==> src/rtl/uart_echo_buffer.sv <==
// Byte FIFO plus transmit scheduler sitting between the UART receiver and
// transmitter in the loopback path. Received bytes are queued and launched
// to the transmitter one at a time, waiting for each frame to finish.
module uart_echo_buffer #(
  parameter int unsigned DEPTH        = 16,
  parameter int unsigned DATA_W       = 8,
  parameter int unsigned BUSY_TIMEOUT = 8
) (
  input  logic                     clk_i,
  input  logic                     rst,
  input  logic                     rx_valid,
  input  logic [DATA_W-1:0]        rx_data,
  input  logic                     tx_busy,
  output logic                     tx_en,
  output logic [DATA_W-1:0]        tx_data,
  output logic [$clog2(DEPTH):0]   fifo_count,
  output logic                     fifo_full,
  output logic                     fifo_empty,
  output logic                     overflow
);

  localparam int unsigned PtrW = $clog2(DEPTH);
  localparam int unsigned TmrW = $clog2(BUSY_TIMEOUT);

  localparam logic [PtrW:0]   DepthCnt  = (PtrW+1)'(DEPTH);
  localparam logic [PtrW:0]   CntOne    = (PtrW+1)'(1);
  localparam logic [PtrW-1:0] PtrOne    = PtrW'(1);
  localparam logic [TmrW-1:0] TmrOne    = TmrW'(1);
  localparam logic [TmrW-1:0] TimerLast = TmrW'(BUSY_TIMEOUT - 1);

  typedef enum logic [1:0] {
    StIdle,
    StWaitBusy,
    StWaitDone
  } state_e;

  logic [DATA_W-1:0] mem_q [DEPTH];
  logic [PtrW-1:0]   wr_ptr_q;
  logic [PtrW-1:0]   rd_ptr_q;
  logic [PtrW:0]     count_q;
  logic [TmrW-1:0]   timer_q;
  logic              overflow_q;
  logic              tx_en_q;
  logic [DATA_W-1:0] tx_data_q;
  state_e            state_q;

  logic full;
  logic empty;
  logic do_push;
  logic do_pop;

  // Full/empty come from the occupancy count; a pop happens only on a launch.
  always_comb begin
    full    = (count_q == DepthCnt);
    empty   = (count_q == '0);
    do_push = rx_valid && !full;
    do_pop  = (state_q == StIdle) && !empty && !tx_busy;
  end

  // Byte storage; contents need no reset since count gates every read.
  always_ff @(posedge clk_i) begin
    if (do_push) begin
      mem_q[wr_ptr_q] <= rx_data;
    end
  end

  // Pointers, occupancy and sticky overflow.
  always_ff @(posedge clk_i) begin
    if (rst) begin
      wr_ptr_q   <= '0;
      rd_ptr_q   <= '0;
      count_q    <= '0;
      overflow_q <= 1'b0;
    end else begin
      if (do_push) begin
        wr_ptr_q <= wr_ptr_q + PtrOne;
      end
      if (do_pop) begin
        rd_ptr_q <= rd_ptr_q + PtrOne;
      end
      // Full is judged on the pre-pop count, so a same-cycle pop cannot save the byte.
      if (rx_valid && full) begin
        overflow_q <= 1'b1;
      end
      unique case ({do_push, do_pop})
        2'b10:   count_q <= count_q + CntOne;
        2'b01:   count_q <= count_q - CntOne;
        default: count_q <= count_q;
      endcase
    end
  end

  // Launch scheduler with registered tx_en/tx_data.
  always_ff @(posedge clk_i) begin
    if (rst) begin
      state_q   <= StIdle;
      tx_en_q   <= 1'b0;
      tx_data_q <= '0;
      timer_q   <= '0;
    end else begin
      tx_en_q <= 1'b0;
      unique case (state_q)
        StIdle: begin
          if (do_pop) begin
            tx_en_q   <= 1'b1;
            tx_data_q <= mem_q[rd_ptr_q];
            timer_q   <= '0;
            state_q   <= StWaitBusy;
          end
        end
        StWaitBusy: begin
          // Give up on a transmitter that never raises busy.
          if (tx_busy) begin
            state_q <= StWaitDone;
          end else if (timer_q == TimerLast) begin
            state_q <= StIdle;
          end else begin
            timer_q <= timer_q + TmrOne;
          end
        end
        StWaitDone: begin
          if (!tx_busy) begin
            state_q <= StIdle;
          end
        end
        default: state_q <= StIdle;
      endcase
    end
  end

  assign tx_en      = tx_en_q;
  assign tx_data    = tx_data_q;
  assign fifo_count = count_q;
  assign fifo_full  = full;
  assign fifo_empty = empty;
  assign overflow   = overflow_q;

endmodule

==> config.mk <==
export PLATFORM = asap7
export DESIGN_NAME = uart_echo_buffer
export DESIGN_NICKNAME = d
export VERILOG_FILES = /design/src/rtl/uart_echo_buffer.sv
export SDC_FILE = /design/constraint.sdc
export NUM_CORES = 1
export LEC_CHECK = 0
export BUFFER_PORTS_ARGS = -buffer_cell BUFx2_ASAP7_75t_R
export CORE_ASPECT_RATIO = 1.5
export CORE_UTILIZATION = 58
export CORNER = WC
export CTS_CLUSTER_SIZE = 24
export DETAILED_ROUTE_END_ITERATION = 12
export GPL_TIMING_DRIVEN = 0
export PLACE_DENSITY = 0.78
export SLEW_MARGIN = 5
export SYNTH_ARGS = -nofsm -noshare
export SYNTH_HDL_FRONTEND = slang
export SYNTH_SLANG_ARGS = --single-unit
==> constraint.sdc <==
# times in ps, capacitances in fF
create_clock -name clk_i -period 600 [get_ports clk_i]
set_input_delay 90 -clock clk_i [delete_from_list [all_inputs] [get_ports clk_i]]
set_output_delay 90 -clock clk_i [all_outputs]
set_load 5 [all_outputs]
==> asap7_excerpts/config.mk <==
# Excerpt of asap7/config.mk
# The design's config.mk overrides what is set with ?=.
export DONT_USE_CELLS          = *x1p*_ASAP7* *xp*_ASAP7*
export DONT_USE_CELLS          += SDF* ICG*
export PLACE_DENSITY ?= 0.60
export MIN_ROUTING_LAYER       ?= M2
export MIN_CLK_ROUTING_LAYER   ?= M4
export MAX_ROUTING_LAYER       ?= M7
==> asap7_excerpts/tech.lef <==
# Excerpt of asap7/lef/asap7_tech_1x_201209.lef
LAYER M2
  TYPE ROUTING ;
  DIRECTION HORIZONTAL ;
  WIDTH 0.018 ;
  PITCH 0.045 0.036 ;
END M2
LAYER M3
  TYPE ROUTING ;
  DIRECTION VERTICAL ;
  PITCH 0.036 ;
  WIDTH 0.018 ;
END M3
LAYER M4
  TYPE ROUTING ;
  DIRECTION HORIZONTAL ;
  PITCH 0.048 ;
  WIDTH 0.024 ;
END M4
LAYER M5
  TYPE ROUTING ;
  DIRECTION VERTICAL ;
  PITCH 0.048 ;
  WIDTH 0.024 ;
END M5
LAYER M6
  TYPE ROUTING ;
  DIRECTION HORIZONTAL ;
  PITCH 0.064 ;
  WIDTH 0.032 ;
END M6
LAYER M7
  TYPE ROUTING ;
  DIRECTION VERTICAL ;
  PITCH 0.064 ;
  WIDTH 0.032 ;
  TYPE ROUTING ;
  DIRECTION VERTICAL ;
END M7
# Excerpt of asap7/lef/asap7sc7p5t_28_R_1x_220121a.lef
SITE asap7sc7p5t
  CLASS CORE ;
  SIZE 0.054 BY 0.270 ;
END asap7sc7p5t
==> asap7_excerpts/setRC.tcl <==
# Excerpt of asap7/setRC.tcl
# kohm/um and fF/um, for estimates until the routed wires are extracted.
set_layer_rc -layer M2 -resistance 4.62311E-02 -capacitance 1.84542E-01
set_layer_rc -layer M3 -resistance 3.63251E-02 -capacitance 1.53955E-01
set_layer_rc -layer M4 -resistance 2.03083E-02 -capacitance 1.89434E-01
set_layer_rc -layer M5 -resistance 1.93005E-02 -capacitance 1.71593E-01
set_layer_rc -layer M6 -resistance 1.18619E-02 -capacitance 1.76146E-01
set_layer_rc -layer M7 -resistance 1.25311E-02 -capacitance 1.47030E-01
set_wire_rc -signal -resistance 3.23151E-02 -capacitance 1.73323E-01
set_wire_rc -clock -resistance 5.13971E-02 -capacitance 1.44549E-01
==> asap7_excerpts/cells.lib <==
/* Excerpt of the cell library that the flow read, with its values unchanged. Cells: for some kinds
   of gate, the type with the most total area after synthesis of the first run. It also covers part
   of the worst setup path after synthesis of the first run. Some of that path's arcs have their
   delay table, in full. Where several tables fit an arc's edges, the slowest sets its delay; tables
   that set no delay on this path are left out. The other tables are samples, cut to their first
   index points. Units and nominal conditions, the same in each file, are given once. Everything
   else is left out. */
/* asap7/lib/NLDM/asap7sc7p5t_AO_RVT_SS_nldm_211120.lib.gz */
library (asap7sc7p5t_AO_RVT_SS_nldm_211120) {
  delay_model : table_lookup;
  capacitive_load_unit (1,ff);
  leakage_power_unit : "1pW";
  time_unit : "1ps";
  voltage_unit : "1V";
  input_threshold_pct_fall : 50;
  input_threshold_pct_rise : 50;
  nom_temperature : 100;
  nom_voltage : 0.63;
  output_threshold_pct_fall : 50;
  output_threshold_pct_rise : 50;
  slew_lower_threshold_pct_fall : 10;
  slew_lower_threshold_pct_rise : 10;
  slew_upper_threshold_pct_fall : 90;
  slew_upper_threshold_pct_rise : 90;
  operating_conditions (PVT_0P63V_100C) {
    process : 1;
    temperature : 100;
    voltage : 0.63;
  }
  cell (AO21x1_ASAP7_75t_R) {
    area : 0.08748;
    leakage_power () {
      value : 1595.57;
    }
    pin (Y) {
      direction : output;
      function : "(A1 * A2) + (B)";
    }
    pin (A1) {
      direction : input;
      capacitance : 0.514506;
    }
    pin (A2) {
      direction : input;
      capacitance : 0.528252;
    }
    pin (B) {
      direction : input;
      capacitance : 0.529141;
    }
  }
}
/* asap7/lib/NLDM/asap7sc7p5t_SEQ_RVT_SS_nldm_220123.lib */
library (asap7sc7p5t_SEQ_RVT_SS_nldm_220123) {
  power_lut_template (passive_power_template_7x1) {
    variable_1 : input_transition_time;
  }
  cell (DFFHQNx1_ASAP7_75t_R) {
    area : 0.2916;
    leakage_power () {
      value : 3148.24;
    }
    pin (QN) {
      direction : output;
      function : "IQN";
    }
    pin (CLK) {
      direction : input;
      capacitance : 0.446638;
      internal_power () {
        when : "(!D * !QN)";
        fall_power (passive_power_template_7x1) {
          index_1 ("5, 10, 20");
          values ( \
            "0.451302, 0.449199, 0.445102" \
          );
        }
      }
    }
    pin (D) {
      direction : input;
      capacitance : 0.524726;
    }
    ff (IQN,IQNN) {
      clocked_on : "CLK";
      next_state : "!D";
    }
  }
}
/* asap7/lib/NLDM/asap7sc7p5t_SIMPLE_RVT_SS_nldm_211120.lib.gz */
library (asap7sc7p5t_SIMPLE_RVT_SS_nldm_211120) {
  lu_table_template (delay_template_7x7_x1) {
    variable_1 : input_net_transition;
    variable_2 : total_output_net_capacitance;
  }
  power_lut_template (power_template_7x7_x1) {
    variable_1 : input_transition_time;
    variable_2 : total_output_net_capacitance;
  }
  cell (FAx1_ASAP7_75t_R) {
    area : 0.20412;
    pin (CON) {
      direction : output;
      function : "(!A * !B) + (!A * !CI) + (!B * !CI)";
      timing () {
        related_pin : "CI";
        timing_sense : negative_unate;
        timing_type : combinational;
        when : "(A * !B)";
        cell_fall (delay_template_7x7_x1) {
          index_1 ("5, 10, 20, 40, 80, 160, 320");
          index_2 ("0.72, 1.44, 2.88, 5.76, 11.52, 23.04, 46.08");
          values ( \
            "19.9923, 26.496, 39.2845, 64.6904, 115.389, 216.713, 419.268", \
            "21.6189, 28.1491, 41.0496, 66.4891, 117.19, 218.527, 421.116", \
            "24.8813, 31.3667, 44.2687, 69.6948, 120.448, 221.717, 424.262", \
            "31.6799, 38.2585, 50.8605, 76.6521, 127.26, 228.32, 430.818", \
            "41.8858, 50.4605, 65.0699, 90.5809, 140.909, 242.211, 444.273", \
            "55.2905, 67.4817, 86.9333, 118.223, 169.359, 269.178, 472.387", \
            "73.302, 89.2543, 116.497, 158.788, 222.967, 325.665, 527.558" \
          );
        }
      }
    }
    pin (SN) {
      direction : output;
      function : "(A * B * !CI) + (A * !B * CI) + (!A * B * CI) + (!A * !B * !CI)";
    }
    pin (A) {
      direction : input;
      capacitance : 1.68142;
    }
    pin (B) {
      direction : input;
      capacitance : 1.83977;
    }
    pin (CI) {
      direction : input;
      capacitance : 1.3961;
    }
  }
  cell (NAND2x1_ASAP7_75t_R) {
    area : 0.08748;
    leakage_power () {
      value : 1019.9;
    }
    pin (Y) {
      direction : output;
      function : "(!A) + (!B)";
      timing () {
        related_pin : "A";
        timing_sense : negative_unate;
        timing_type : combinational;
        cell_rise (delay_template_7x7_x1) {
          index_1 ("5, 10, 20, 40, 80, 160, 320");
          index_2 ("0.72, 1.44, 2.88, 5.76, 11.52, 23.04, 46.08");
          values ( \
            "15.0962, 19.883, 29.2549, 47.7918, 84.6969, 158.391, 305.688", \
            "16.7544, 21.5823, 30.9931, 49.4975, 86.3887, 160.096, 307.408", \
            "20.3222, 25.1208, 34.5319, 53.1347, 90.0094, 163.691, 310.89", \
            "27.0473, 32.5429, 42.1174, 60.3528, 97.3364, 171.251, 318.23", \
            "36.5192, 44.0199, 56.3233, 75.6876, 112.783, 186.234, 333.076", \
            "49.6106, 59.9014, 76.6312, 102.907, 143.096, 216.843, 363.528", \
            "67.8863, 81.7722, 104.887, 140.586, 195.538, 278.349, 425.004" \
          );
        }
      }
      internal_power () {
        related_pin : "B";
        rise_power (power_template_7x7_x1) {
          index_1 ("5, 10, 20");
          index_2 ("0.72, 1.44");
          values ( \
            "0.154834, 0.159677", \
            "0.148475, 0.154539", \
            "0.143537, 0.146808" \
          );
        }
      }
    }
    pin (A) {
      direction : input;
      capacitance : 0.924899;
    }
    pin (B) {
      direction : input;
      capacitance : 0.924444;
    }
  }
  cell (NOR2x1_ASAP7_75t_R) {
    area : 0.08748;
    pin (Y) {
      direction : output;
      function : "(!A * !B)";
      timing () {
        related_pin : "A";
        timing_sense : negative_unate;
        timing_type : combinational;
        cell_rise (delay_template_7x7_x1) {
          index_1 ("5, 10, 20, 40, 80, 160, 320");
          index_2 ("0.72, 1.44, 2.88, 5.76, 11.52, 23.04, 46.08");
          values ( \
            "13.9447, 18.5948, 27.7935, 46.1048, 82.6606, 155.765, 301.882", \
            "15.5768, 20.2614, 29.4979, 47.8339, 84.4189, 157.523, 303.64", \
            "18.4022, 23.1218, 32.4145, 50.7577, 87.365, 160.451, 306.575", \
            "22.2957, 27.9085, 37.6717, 56.067, 92.5607, 165.852, 312.005", \
            "26.8562, 33.9783, 45.6601, 66.0198, 102.768, 176.001, 321.897", \
            "31.4828, 40.9986, 56.349, 81.5461, 122.905, 196.282, 341.894", \
            "34.6355, 47.5962, 68.7047, 101.421, 152.659, 235.855, 382.04" \
          );
        }
      }
    }
    pin (A) {
      direction : input;
      capacitance : 0.940205;
    }
    pin (B) {
      direction : input;
      capacitance : 0.955654;
    }
  }
}
After elaboration in Yosys (flattened, before gate mapping). Memory sizes are Yosys's and may differ from the RTL's. A register that Yosys moved wholly into a read port is not among the register bits. Index checks and enable logic that the tools add are counted. Widths: inputs -> output; s select.

Bits in writable memories: 128. Input port bits: 12. Bits in registers: 20. Word-level logic and storage cells: 53. Memories kept: 1. Output and inout bits: 17.

Multiplexer cells: 13. Reductions and logical operators: 15. Bitwise logic cells: 1. $add $sub $neg: 5. Eq/ne operators: 11.

Memories: mem_q (words 16, bits a word 8, read ports 1, clocked after Yosys merged registers in 1, wr ports 1, line 37) `logic [DATA_W-1:0] mem_q [DEPTH];`.

Operators by type and width (number): $pmux 5 s2 (1); $mux 3 (3); $add 4x1->4 const B (2); $mux 2 (4); $ne 2x2->1 const B (4); $pmux 2 s3 (1); $pmux 3 s2 (1); $add 5x1->5 const B (1); $eq 5x5->1 const B (1); $logic_not 5->1 (1); $sub 5x1->5 const B (1); $eq 2x1->1 const B (2); $eq 2x2->1 const B (2); $logic_and 1x1->1 (4); $reduce_and 4->1 (1); $reduce_bool 2->1 (2); $add 3x1->3 const B (1); $eq 3x3->1 const B (1); $logic_not 1->1 (3); $mux 1 (3); $ne 3x3->1 const B (1); $reduce_and 3->1 (1); $logic_not 2->1 (1); $reduce_and 2->1 (1); 2 further kinds (2).

Depth between registers and ports, before layout. Gate-level depths: netlist of the first run.

Depth in word-level cells: 6. Depth in mapped cells: 11. Gate-level depth less buffers: 10.

Worst setup path before layout of the first run. No wires, ideal clock.

Path kind: flip-flop to flip-flop. Start: register count_q[3] (netlist: fifo_count[3]). End: register count_q[2] (netlist: fifo_count[2]). Library setup time: 27.6 ps. Slack: 6.3 ps. Arrival time: 566.1 ps. Cell stages (with the launch flop): 11. Cells stage by stage: DFFHQNx1 > AND5x2 > OR4x1 > BUFx3 > NOR2x1 > FAx1 > INVx1 > FAx1 > NAND2x1 > OA211x2 > BUFx2.

Longest elaborated chain between the ends: 6. Elaborated cells on any way between the ends: 11. Classes of those cells: 3 x eq/ne; 1 x mux; 7 x reduce/logical.

RTL lines: start: declaration (line 40) `logic [PtrW:0] count_q;`; start signal: assignment (line 86) `2'b10: count_q <= count_q + CntOne;`; start signal: assignment (line 87) `2'b01: count_q <= count_q - CntOne;`; start signal: assignment (line 88) `default: count_q <= count_q;`; $logic_not 5->1 (*) (line 55) `empty = (count_q == '0);`; via fifo_empty (line 18) `output logic fifo_empty,`; $logic_not 1->1 (*) (line 57) `do_pop = (state_q == StIdle) && !empty && !tx_busy;`; $logic_and 1x1->1 (*) (2 in series) (line 57); $eq 2x1->1 or $eq 2x2->1 (tied branches) (line 85) `unique case ({do_push, do_pop})`; $pmux 5 s2 or $reduce_bool 2->1 (tied branches).

The timed path passes the listed nets; every way through them passes the cells marked *. A chain may end at the register's enable or synchronous reset.

Worst setup path after layout of the first run.
Start: register count_q[3] (netlist: fifo_count[3]). End: register count_q[2] (netlist: fifo_count[2]).

Longest elaborated chain between the ends: 6. Elaborated cells on any way between the ends: 11. Classes of those cells: 3 x eq/ne; 1 x mux; 7 x reduce/logical.

RTL lines (line): $logic_not 5->1 (55); $logic_not 1->1 (57); $logic_and 1x1->1 (2 in series) (57); $eq 2x1->1 or $eq 2x2->1 (tied branches) (85); $pmux 5 s2 or $reduce_bool 2->1 (tied branches).

Parallel ways exist; a longest one is shown, timed or not.

The excerpt's cells in the synthesized netlist of the first run.
Instances and area: DFFHQNx1 (number 156, total area 45.490 um^2); NAND2x1 (number 115, total area 10.060 um^2); AO21x1 (number 100, total area 8.748 um^2); NOR2x1 (number 93, total area 8.136 um^2); FAx1 (number 2, total area 0.408 um^2); other types (29) (number 368, total area 35.502 um^2); total (number 834, total area 108.344 um^2).

Worst setup path after synthesis of the first run, arc by arc. No wires, ideal clock.

Path kind: flip-flop to flip-flop. Launch clock arrival: 0.0 ps.

Arc by arc: DFFHQNx1 (arc CLK -> QN, transitions rise -> fall, input transition 0.0 ps, fanout 5, load capacitance 2.86 fF, cell delay 88.3 ps); AND5x2 (arc E -> Y, transitions fall -> fall, input transition 54.8 ps, fanout 2, load capacitance 5.52 fF, cell delay 71.3 ps); OR4x1 (arc D -> Y, transitions fall -> fall, input transition 36.7 ps, fanout 4, load capacitance 2.60 fF, cell delay 76.8 ps); BUFx3 (arc A -> Y, transitions fall -> fall, input transition 41.5 ps, fanout 10, load capacitance 7.78 fF, cell delay 50.0 ps); NOR2x1 (arc A -> Y, transitions fall -> rise, input transition 33.2 ps, fanout 2, load capacitance 3.23 fF, cell delay 38.1 ps); FAx1 (arc CI -> CON, transitions rise -> fall, input transition 55.2 ps, fanout 2, load capacitance 1.08 fF, cell delay 39.2 ps); INVx1 (arc A -> Y, transitions fall -> rise, input transition 59.2 ps, fanout 2, load capacitance 1.90 fF, cell delay 35.1 ps); FAx1 (arc CI -> SN, transitions rise -> fall, input transition 42.6 ps, fanout 1, load capacitance 0.89 fF, cell delay 71.9 ps); NAND2x1 (arc A -> Y, transitions fall -> rise, input transition 58.8 ps, fanout 1, load capacitance 0.36 fF, cell delay 28.3 ps); OA211x2 (arc B -> Y, transitions rise -> rise, input transition 28.1 ps, fanout 1, load capacitance 0.51 fF, cell delay 40.8 ps); BUFx2 (arc A -> Y, transitions rise -> rise, input transition 19.2 ps, fanout 1, load capacitance 0.52 fF, cell delay 26.3 ps).

Arrival time: 566.1 ps. Required time: 572.4 ps. Slack: 6.3 ps.

==> results of run 1 <==
==> cell usage after synthesis <==
master	instances
DFFHQNx1	156
NAND2x1	115
AO21x1	100
NOR2x1	93
INVx1	92
OA211x2	74
OA21x2	43
BUFx3	31
BUFx2	27
OA33x2	16
BUFx6f	11
AND2x2	8
AND4x1	8
AND3x1	7
AND5x2	7
BUFx4f	7
OR5x1	5
AOI211x1	4
OR2x2	4
XNOR2x2	4
OR3x1	3
OR4x1	3
AOI21x1	2
BUFx12f	2
FAx1	2
INVx2	2
AND4x2	1
AO21x2	1
NAND3x1	1
NOR3x1	1
OA22x2	1
OAI21x1	1
XNOR2x1	1
XOR2x2	1
==> critical path, delay by kind of cell (launching register included) <==
kind,cells,cell delay (ps)
buffers and inverters,4,154
AO/OA/AOI/OAI,2,69
adder cells (fa/ha/maj),2,121
AND/OR/NAND/NOR,3,128
flip-flops,1,89
==> area by class of cell <==
cell class | count | area, um^2 | area share
clock buffer | 18 | 3.81 | 0.0314
timing repair buffer | 34 | 2.48 | 0.0205
buffer | 78 | 7.68 | 0.0635
clock inverter | 14 | 2.71 | 0.0224
inverter | 94 | 4.14 | 0.0342
sequential | 156 | 45.5 | 0.376
multi-input combinational | 506 | 51.1 | 0.423
tap | 122 | 3.56 | 0.0294
==> power by group <==
| part | switching (uW) | internal [uW] |
|---|---|---|
| Sequential | 37.4 | 334 |
| Combinational | 179 | 187 |
| Clock | 107 | 118 |
==> per-layer routing <==
metal	GRT usage	vias to the layer above
M1	-	2882
M2	0.217	4102
M3	0.292	465
M4	0.0272	93
M5	0.0444	0
M6	0	0
M7	0	-
==> through the flow <==
step                      hold WS [ps]  cells
after floorplan                   86.0    834
after global placement            89.2    983
after detailed placement          96.0    983
after CTS                         7.88   1022
after global routing              1.72   1022
final                             8.58   1022
==> sequential cells by signal, indices dropped and copies added (netlist names) <==
register    count
mem_q         128
tx_data         8
fifo_count      5
rd_ptr_q        4
wr_ptr_q        4
timer_q         3
state_q         2
overflow        1
tx_en           1
==> what timing repair did <==
item / in CTS / in global routing
hold buffers: 2 / 0
gates resized for setup: 2 / 1
setup buffers: 5 / 0
endpoints found under the setup margin: 3 / 2
pin swaps: 2 / 1
gates cloned: 0 / 0
endpoints found under the hold margin: 5 / 0
==> kinds of logic (layout without fill, tap and decap cells) <==
| kind of cell | count (synthesis) | in the layout | share of synthesized area |
|---|---|---|---|
| AND/OR/NAND/NOR | 256 | 256 | 0.224 |
| buffers and inverters | 172 | 238 | 0.109 |
| AO/OA/AOI/OAI | 242 | 242 | 0.234 |
| adder cells (fa/ha/maj) | 2 | 2 | 0.00377 |
| XOR/XNOR | 6 | 6 | 0.00902 |
| flip-flops | 156 | 156 | 0.420 |
==> worst paths after layout <==
path,end,slack (ps)
max,fifo_count[2],14
min,mem_q[6][5],9
max reg2reg,fifo_count[2],14
min reg2reg,timer_q[2],95
==> run_results.csv, run 1 <==
group,metric,value,unit
outcome,run_status,"complete, no violations",
layout,syn_to_final_growth,11.7,%
hold_path,hold_depth,2,
synth,synth_top_area_share,0.420,
timing,finalMaxSlewViolations,0,
drt,drt-initial-drc-count,153,
cts,numCtsBuffers,17,
cts,clock_path_buffers,2,
floorplan,rows,61,
synth,ys_ff_latch,156,
synth,synth_area_leaders,"DFFHQNx1 42%, NAND2x1 9.3%, AO21x1 8.1%",
global_routing,grt_pass1_wl,3690,um
drt,vias_per_cell,7.38,
timing,maxSlewHeadroom,0.615,
critical_path,criticalPathCategory,"reg2reg",
drt,wl_m4,181,um
job,cap_viol_max_count,0,
timing,fin_tns_setup,0,ps
hold_path,holdCritPathClass,"in2reg",
timing,finalHoldViolCount,0,
critical_path,start_kind,"flip-flop",
power,finalPower,964,uW
drt,via_count,7542,
layout,final_common_cell,"DFFHQNx1",
layout,fillers,928,
layout,insertedDiodeCount,0,
floorplan,die-area,247,um^2
placement,portBuffers,27,
critical_path,critical-path-max-stage-delay,89,ps
critical_path,crit_chain,"BUFx2, AND4x2, AOI21x1, BUFx3, NOR2x2, FAx1, INVx1, FAx1, NAND2x1, OA211x2, BUFx2",
synth,yosysWarnings,1,
critical_path,required,707,ps
floorplan,core_region_area,183,um^2
cts,cts.clk_slew.worst_paths,27,ps
drt,drc_errors,0,
drt,dr.pass1.iters,4,
drt,drt-wirelength-per-cell,2.35,um
hold_path,hp-start,"rx_data[5]",
timing,rsz0062_at_grt,"false",
synth,syn-num-nets,848,
layout,layout.nets,901,
critical_path,path_max_fanout,10,
layout,final_cell_mix,"156 x DFFHQNx1, 115 x NAND2x1, 100 x AO21x1, 92 x INVx1, 92 x NOR2x1",
drt,drtAntennaViolNets,0,
layout,final_area,121,um^2
placement,place_hpwl,1820,um
timing,worstMarginPinSlew,123,ps
cts,insertion_delay,128,ps
drt,dr_wl_m3,1360,um
cts,cts_max_level,4,
critical_path,crit_slowest_cell,"DFFHQNx1",
floorplan,die_y,18.7,um
power,vdd_drop_max,0.00646,V
critical_path,r2r-start,"fifo_count[3]",
timing,finalClockSkew,9.29,ps
critical_path,crit_arrival,692,ps
global_routing,grt_util_all_layers,0.120,
cts,root_buffer,"BUFx4",
synth,synth.largest_area_cell,"DFFHQNx1",
global_routing,grt_max_degree,17,
timing,setup_viol,0,
synth,seq_area_frac_synth,0.420,
synth,synthCells,834,
drt,routedLengthm2,744,um
power,power.leakage,1.48,uW
critical_path,r2r_cells,11,
drt,top_layer,"M5",
synth,syn_area,108,um^2
layout,final_util,0.661,
cts,cts_tree,"done",
critical_path,end_kind,"flip-flop",
synth,synth.distinct_cells,34,
timing,finalCritPeriodShare,0.976,
floorplan,pin_count,29,
power,power_density,7970,mW/mm^2
timing,fin_ws,14.5,ps
cts,cts.sinks,156,
floorplan,start_util,0.591,
timing,period_needed,586,ps
drt,wl,2400,um
floorplan,dieWidth,13.2,um
placement,gp_congestion,0.595,
placement,pre_cts_ws,-30.5,ps
layout,layout-drive-gt1-share,0.341,
placement,place_area,114,um^2
critical_path,crit_start,"fifo_count[3]",
synth,postSynthAreaPerCell,0.130,um^2
global_routing,overflow,0,
global_routing,grt_pass1_vias,7279,
timing,timing.fmax,1.71,GHz
No activity file was read; power rests on OpenSTA's default activity.
==> run 2, diff against run 1 <==
Settings changed: CTS_BUF_LIST from default to BUFx4_ASAP7_75t_R.
==> run 2 against run 1 <==
Against the previous run:
- hold slack better by 5.8 ps
- flip-flop and latch count is the same
- sequential share of layout area up 0.61 points
- critical endpoint unchanged
==> run_results.csv, run 2 (synthesized netlist as in run 1, its figures left out) <==
group,metric,value,unit
job,cap_viol_max_count,0,
placement,portBuffers,27,
critical_path,r2r_cells,11,
cts,root_buffer,"BUFx4",
timing,finalClockSkew,9.00,ps
hold_path,holdCritPathClass,"in2reg",
timing,maxSlewHeadroom,0.621,
cts,clock_path_buffers,2,
floorplan,pin_count,29,
power,vdd_drop_max,0.00480,V
global_routing,grt_use_m4,0.0285,
floorplan,dieWidth,13.2,um
global_routing,grt_max_degree,17,
timing,timing.fmax,1.73,GHz
timing,finalMaxSlewViolations,0,
cts,cts.clk_slew.worst_paths,43,ps
power,power_density,7480,mW/mm^2
timing,setup_viol,0,
critical_path,crit_slowest_cell,"DFFHQNx1",
layout,final_cell_mix,"156 x DFFHQNx1, 115 x NAND2x1, 100 x AO21x1, 92 x INVx1, 92 x NOR2x1",
layout,largest_reg_flops,128,
global_routing,grt_pass1_wl,3690,um
floorplan,die_y,18.7,um
power,power.leakage,1.43,uW
timing,fin_ws,23.0,ps
global_routing,overflow,0,
placement,place_hpwl,1820,um
placement,pre_cts_ws,-30.5,ps
critical_path,required,698,ps
layout,final_common_cell,"DFFHQNx1",
layout,layout.nets,901,
global_routing,m2_usage,0.217,
global_routing,grt.busiest_layer,"M3",
cts,cts.sinks,156,
floorplan,rows,61,
drt,drt-wirelength-per-cell,2.34,um
timing,fin_tns_setup,0,ps
drt,vias_per_cell,7.36,
floorplan,core_region_area,183,um^2
critical_path,start_kind,"flip-flop",
timing,rsz0062_at_grt,"false",
drt,drt-initial-drc-count,162,
critical_path,crit_arrival,675,ps
timing,worstMarginPinSlew,121,ps
outcome,run_status,"complete, no violations",
critical_path,criticalPathCategory,"reg2reg",
global_routing,grt_pass1_vias,7289,
layout,top_register,"mem_q",
timing,whs,14.4,ps
critical_path,crit_chain,"BUFx2, AND4x2, AOI21x1, BUFx6f, NOR2x2, FAx1, INVx1, FAx1, NAND2x1, OA211x2, BUFx2",
timing,period_needed,577,ps
drt,drtAntennaViolNets,0,
floorplan,die-area,247,um^2
floorplan,start_util,0.591,
layout,syn_to_final_growth,9.92,%
placement,gp_congestion,0.595,
timing,finalCritPeriodShare,0.962,
drt,wl,2400,um
critical_path,critical-path-max-stage-delay,93,ps
critical_path,reg2reg_slack,23,ps
cts,cts_tree,"done",
critical_path,end_kind,"flip-flop",
hold_path,hold_depth,2,
global_routing,grt_util_all_layers,0.121,
drt,via_count,7517,
layout,layout-drive-gt1-share,0.341,
cts,insertion_delay,117,ps
global_routing,grtUsagem3,0.291,
cts,numCtsBuffers,17,
drt,dr.pass1.iters,4,
cts,cts_max_level,4,
critical_path,path_max_fanout,10,
timing,finalHoldViolCount,0,
drt,drc_errors,0,
layout,insertedDiodeCount,0,
-- run 2: worst max-delay path, delay by kind of cell, from the launching register on --
kind / cells / cell delay, ps
AOI/OAI and AO/OA: 2 / 72
adders and majority gates: 2 / 120
buffers and inverters: 4 / 147
DFF: 1 / 93
and+or+nand+nor: 3 / 124
-- run 2: timing repair --
item | in CTS | in global routing
gates resized for setup | 3 | 2
setup buffers | 5 | 0
gates cloned | 0 | 0
endpoints found under the setup margin | 3 | 2
hold buffers | 2 | 0
pin swaps | 2 | 0
hold endpoints to repair | 2 | 0
-- run 2: through the flow --
step | cells | total power, uW | cell area, um^2 | utilization
floorplan | 834 | 676 | 108 | -
detailed placement | 983 | 738 | 114 | 0.622
global placement | 983 | 733 | 114 | 0.622
CTS | 1022 | 889 | 119 | 0.650
global route | 1022 | 914 | 119 | 0.650
finish | 1022 | 891 | 119 | 0.650
-- run 2: power by group --
part	leakage (uW)	total [uW]	switching, uW	internal [uW]
combinational	0.886	367	179	187
clock	0.0550	154	101	53.6
sequential	0.493	370	37.4	332
total	1.43	891	317	573
-- run 2: per-layer routing --
metal	vias to the layer above	wire (um)
M1	2883	-
M2	4117	748
M3	433	1350
M4	84	190
M5	0	110
M6	0	0
M7	-	0
-- run 2: area by class of cell --
type	count	area, um^2
Fill cell	958	64.1
Multi-Input combinational cell	506	51.1
Sequential cell	156	45.5
Buffer	78	7.74
Inverter	94	4.14
Tap cell	122	3.56
Clock inverter	15	2.80
Timing Repair Buffer	34	2.48
Clock buffer	17	1.74
-- run 2: final timing paths --
path	endpoint	from
worst max-delay path	fifo_count[2]	fifo_count[3]
worst max register to register	fifo_count[2]	fifo_count[3]
worst min-delay path	mem_q[6][5]	rx_data[5]
worst min register to register	timer_q[2]	timer_q[2]
==> run 3, diff against run 2 <==
Clock period 600 ps to 590 ps, I/O delays scaled along.
==> run 3 against run 2 <==
Against the previous run:
- combinational power up 2%
- critical path depth unchanged
- final area down 1.0%
- clock skew down 0.29 ps
- final cell count about the same
- first-iteration DRC count down 17%
- largest cell class unchanged
- largest power group unchanged
==> run_results.csv, run 3 (synthesized netlist as in run 1, its figures left out) <==
group,metric,value,unit
critical_path,required,691,ps
layout,final_cell_mix,"156 x DFFHQNx1, 115 x NAND2x1, 100 x AO21x1, 92 x INVx1, 92 x NOR2x1",
global_routing,overflow,0,
critical_path,path_max_fanout,10,
critical_path,regToRegEndpoint,"fifo_count[2]",
outcome,run_status,"complete, no violations",
power,vdd_drop_max,0.00461,V
layout,largest_reg_flops,128,
drt,drt-wirelength-per-cell,2.34,um
critical_path,path_depth,11,
timing,finalCritPeriodShare,0.955,
critical_path,crit_path_end,"fifo_count[2]",
floorplan,start_util,0.591,
critical_path,r2r_cells,11,
critical_path,reg2reg_slack,27,ps
global_routing,grt_max_degree,17,
critical_path,start_kind,"flip-flop",
critical_path,critical-path-max-stage-delay,96,ps
cts,insertion_delay,115,ps
floorplan,die_y,18.7,um
critical_path,path_buf_inv,4,
timing,maxSlewHeadroom,0.617,
floorplan,rows,61,
critical_path,crit_start,"fifo_count[3]",
timing,timing.fmax,1.78,GHz
layout,layout.nets,902,
layout,top_register,"mem_q",
timing,setup_viol,0,
critical_path,cp_top_family,"buffers and inverters",
floorplan,core_region_area,183,um^2
timing,period_needed,563,ps
global_routing,grt_pass1_vias,7103,
drt,drt-initial-drc-count,135,
layout,final_common_cell,"DFFHQNx1",
critical_path,crit_arrival,664,ps
floorplan,pin_count,29,
drt,drc_errors,0,
job,cap_viol_max_count,0,
global_routing,grt_pass1_wl,3650,um
placement,pre_cts_ws,-14.4,ps
placement,place_hpwl,1810,um
layout,layout-drive-gt1-share,0.342,
drt,via_count,7505,
critical_path,r2r-start,"fifo_count[3]",
layout,syn_to_final_growth,8.81,%
cts,cts_tree,"done",
timing,rsz0062_at_grt,"false",
global_routing,grt_util_all_layers,0.120,
cts,cts.sinks,156,
cts,cts_max_level,4,
placement,gp_congestion,0.600,
critical_path,crit_chain,"BUFx3, AND4x2, AOI21x1, BUFx6f, NOR2x2, FAx1, INVx1, FAx1, NAND2x1, OA211x2, BUFx2",
timing,worstMarginPinSlew,123,ps
cts,numCtsBuffers,17,
floorplan,die-area,247,um^2
drt,drtAntennaViolNets,0,
floorplan,dieWidth,13.2,um
critical_path,end_kind,"flip-flop",
power,power_density,7590,mW/mm^2
critical_path,criticalPathCategory,"reg2reg",
cts,root_buffer,"BUFx4",
critical_path,crit_slowest_cell,"DFFHQNx1",
layout,insertedDiodeCount,0,
timing,fin_ws,26.8,ps
critical_path,cp_common_cell,"FAx1",
hold_path,holdCritPathClass,"in2reg",
cts,clock_path_buffers,2,
drt,dr.pass1.iters,4,
timing,finalMaxSlewViolations,0,
timing,finalHoldViolCount,0,
timing,whs,15.1,ps
drt,vias_per_cell,7.34,
cts,cts.clk_slew.worst_paths,42,ps
timing,finalClockSkew,8.70,ps
power,power.leakage,1.43,uW
layout,final_util,0.643,
placement,portBuffers,27,
drt,wl,2390,um
run 3: final cells by class:
| cell class | count | area (um^2) |
|---|---|---|
| fillers | 957 | 65.3 |
| multi-input cells | 506 | 51.1 |
| flip-flops and latches | 156 | 45.5 |
| plain buffers | 78 | 7.74 |
| inverters | 94 | 4.14 |
| well taps | 122 | 3.56 |
| repair buffers | 35 | 2.57 |
| clock buffers | 18 | 1.84 |
| clock inverters | 14 | 1.41 |
run 3: worst min-delay path by stage:
stage                     from          end  slack, ps  cells past startpoint
finish              rx_data[4]  mem_q[3][4]         15                      2
global placement    timer_q[2]   timer_q[2]         89                      1
detailed placement  timer_q[2]   timer_q[2]         89                      1
floorplan           timer_q[2]   timer_q[2]         86                      1
CTS                 rx_data[3]  mem_q[8][3]         15                      2
global route        rx_data[4]  mem_q[4][4]          9                      2
run 3: what timing repair did:
item,in CTS,in global routing
pin swaps,1,2
setup buffers,3,3
hold endpoints to repair,2,0
gates resized for setup,0,2
hold buffers,2,0
cloned,0,0
endpoints found under the setup margin,2,3
run 3: per-layer routing:
layer,vias up,wire [um],GRT usage
M7,-,0,0
M6,0,0,0
M5,4,109,0.0457
M4,75,202,0.0277
M3,462,1330,0.282
M2,4080,746,0.221
M1,2884,-,-
run 3: metrics by stage:
stage / total power, uW / instance area [um^2] / TNS [ps] / std cells
final: 895 / 118 / 0 / 1023
after floorplan: 689 / 108 / 0 / 834
after global placement: 746 / 114 / -3.88 / 983
after global routing: 917 / 118 / 0 / 1023
after detailed placement: 751 / 114 / -26.5 / 983
after CTS: 890 / 118 / 0 / 1020
run 3: where the power goes:
| part | switching, uW | leakage [uW] | internal, uW |
|---|---|---|---|
| clock | 93.1 | 0.0487 | 52.1 |
| sequential | 38.5 | 0.493 | 338 |
| combinational | 181 | 0.888 | 191 |
run 3: worst reg2reg max path, stage delays in order, from the launching register on:
cell and delay (ps):
DFFHQNx1 96, BUFx3 38, AND4x2 66, AOI21x1 30
BUFx6f 42, NOR2x2 25, FAx1 36, INVx1 38
FAx1 79, NAND2x1 32, OA211x2 42, BUFx2 27
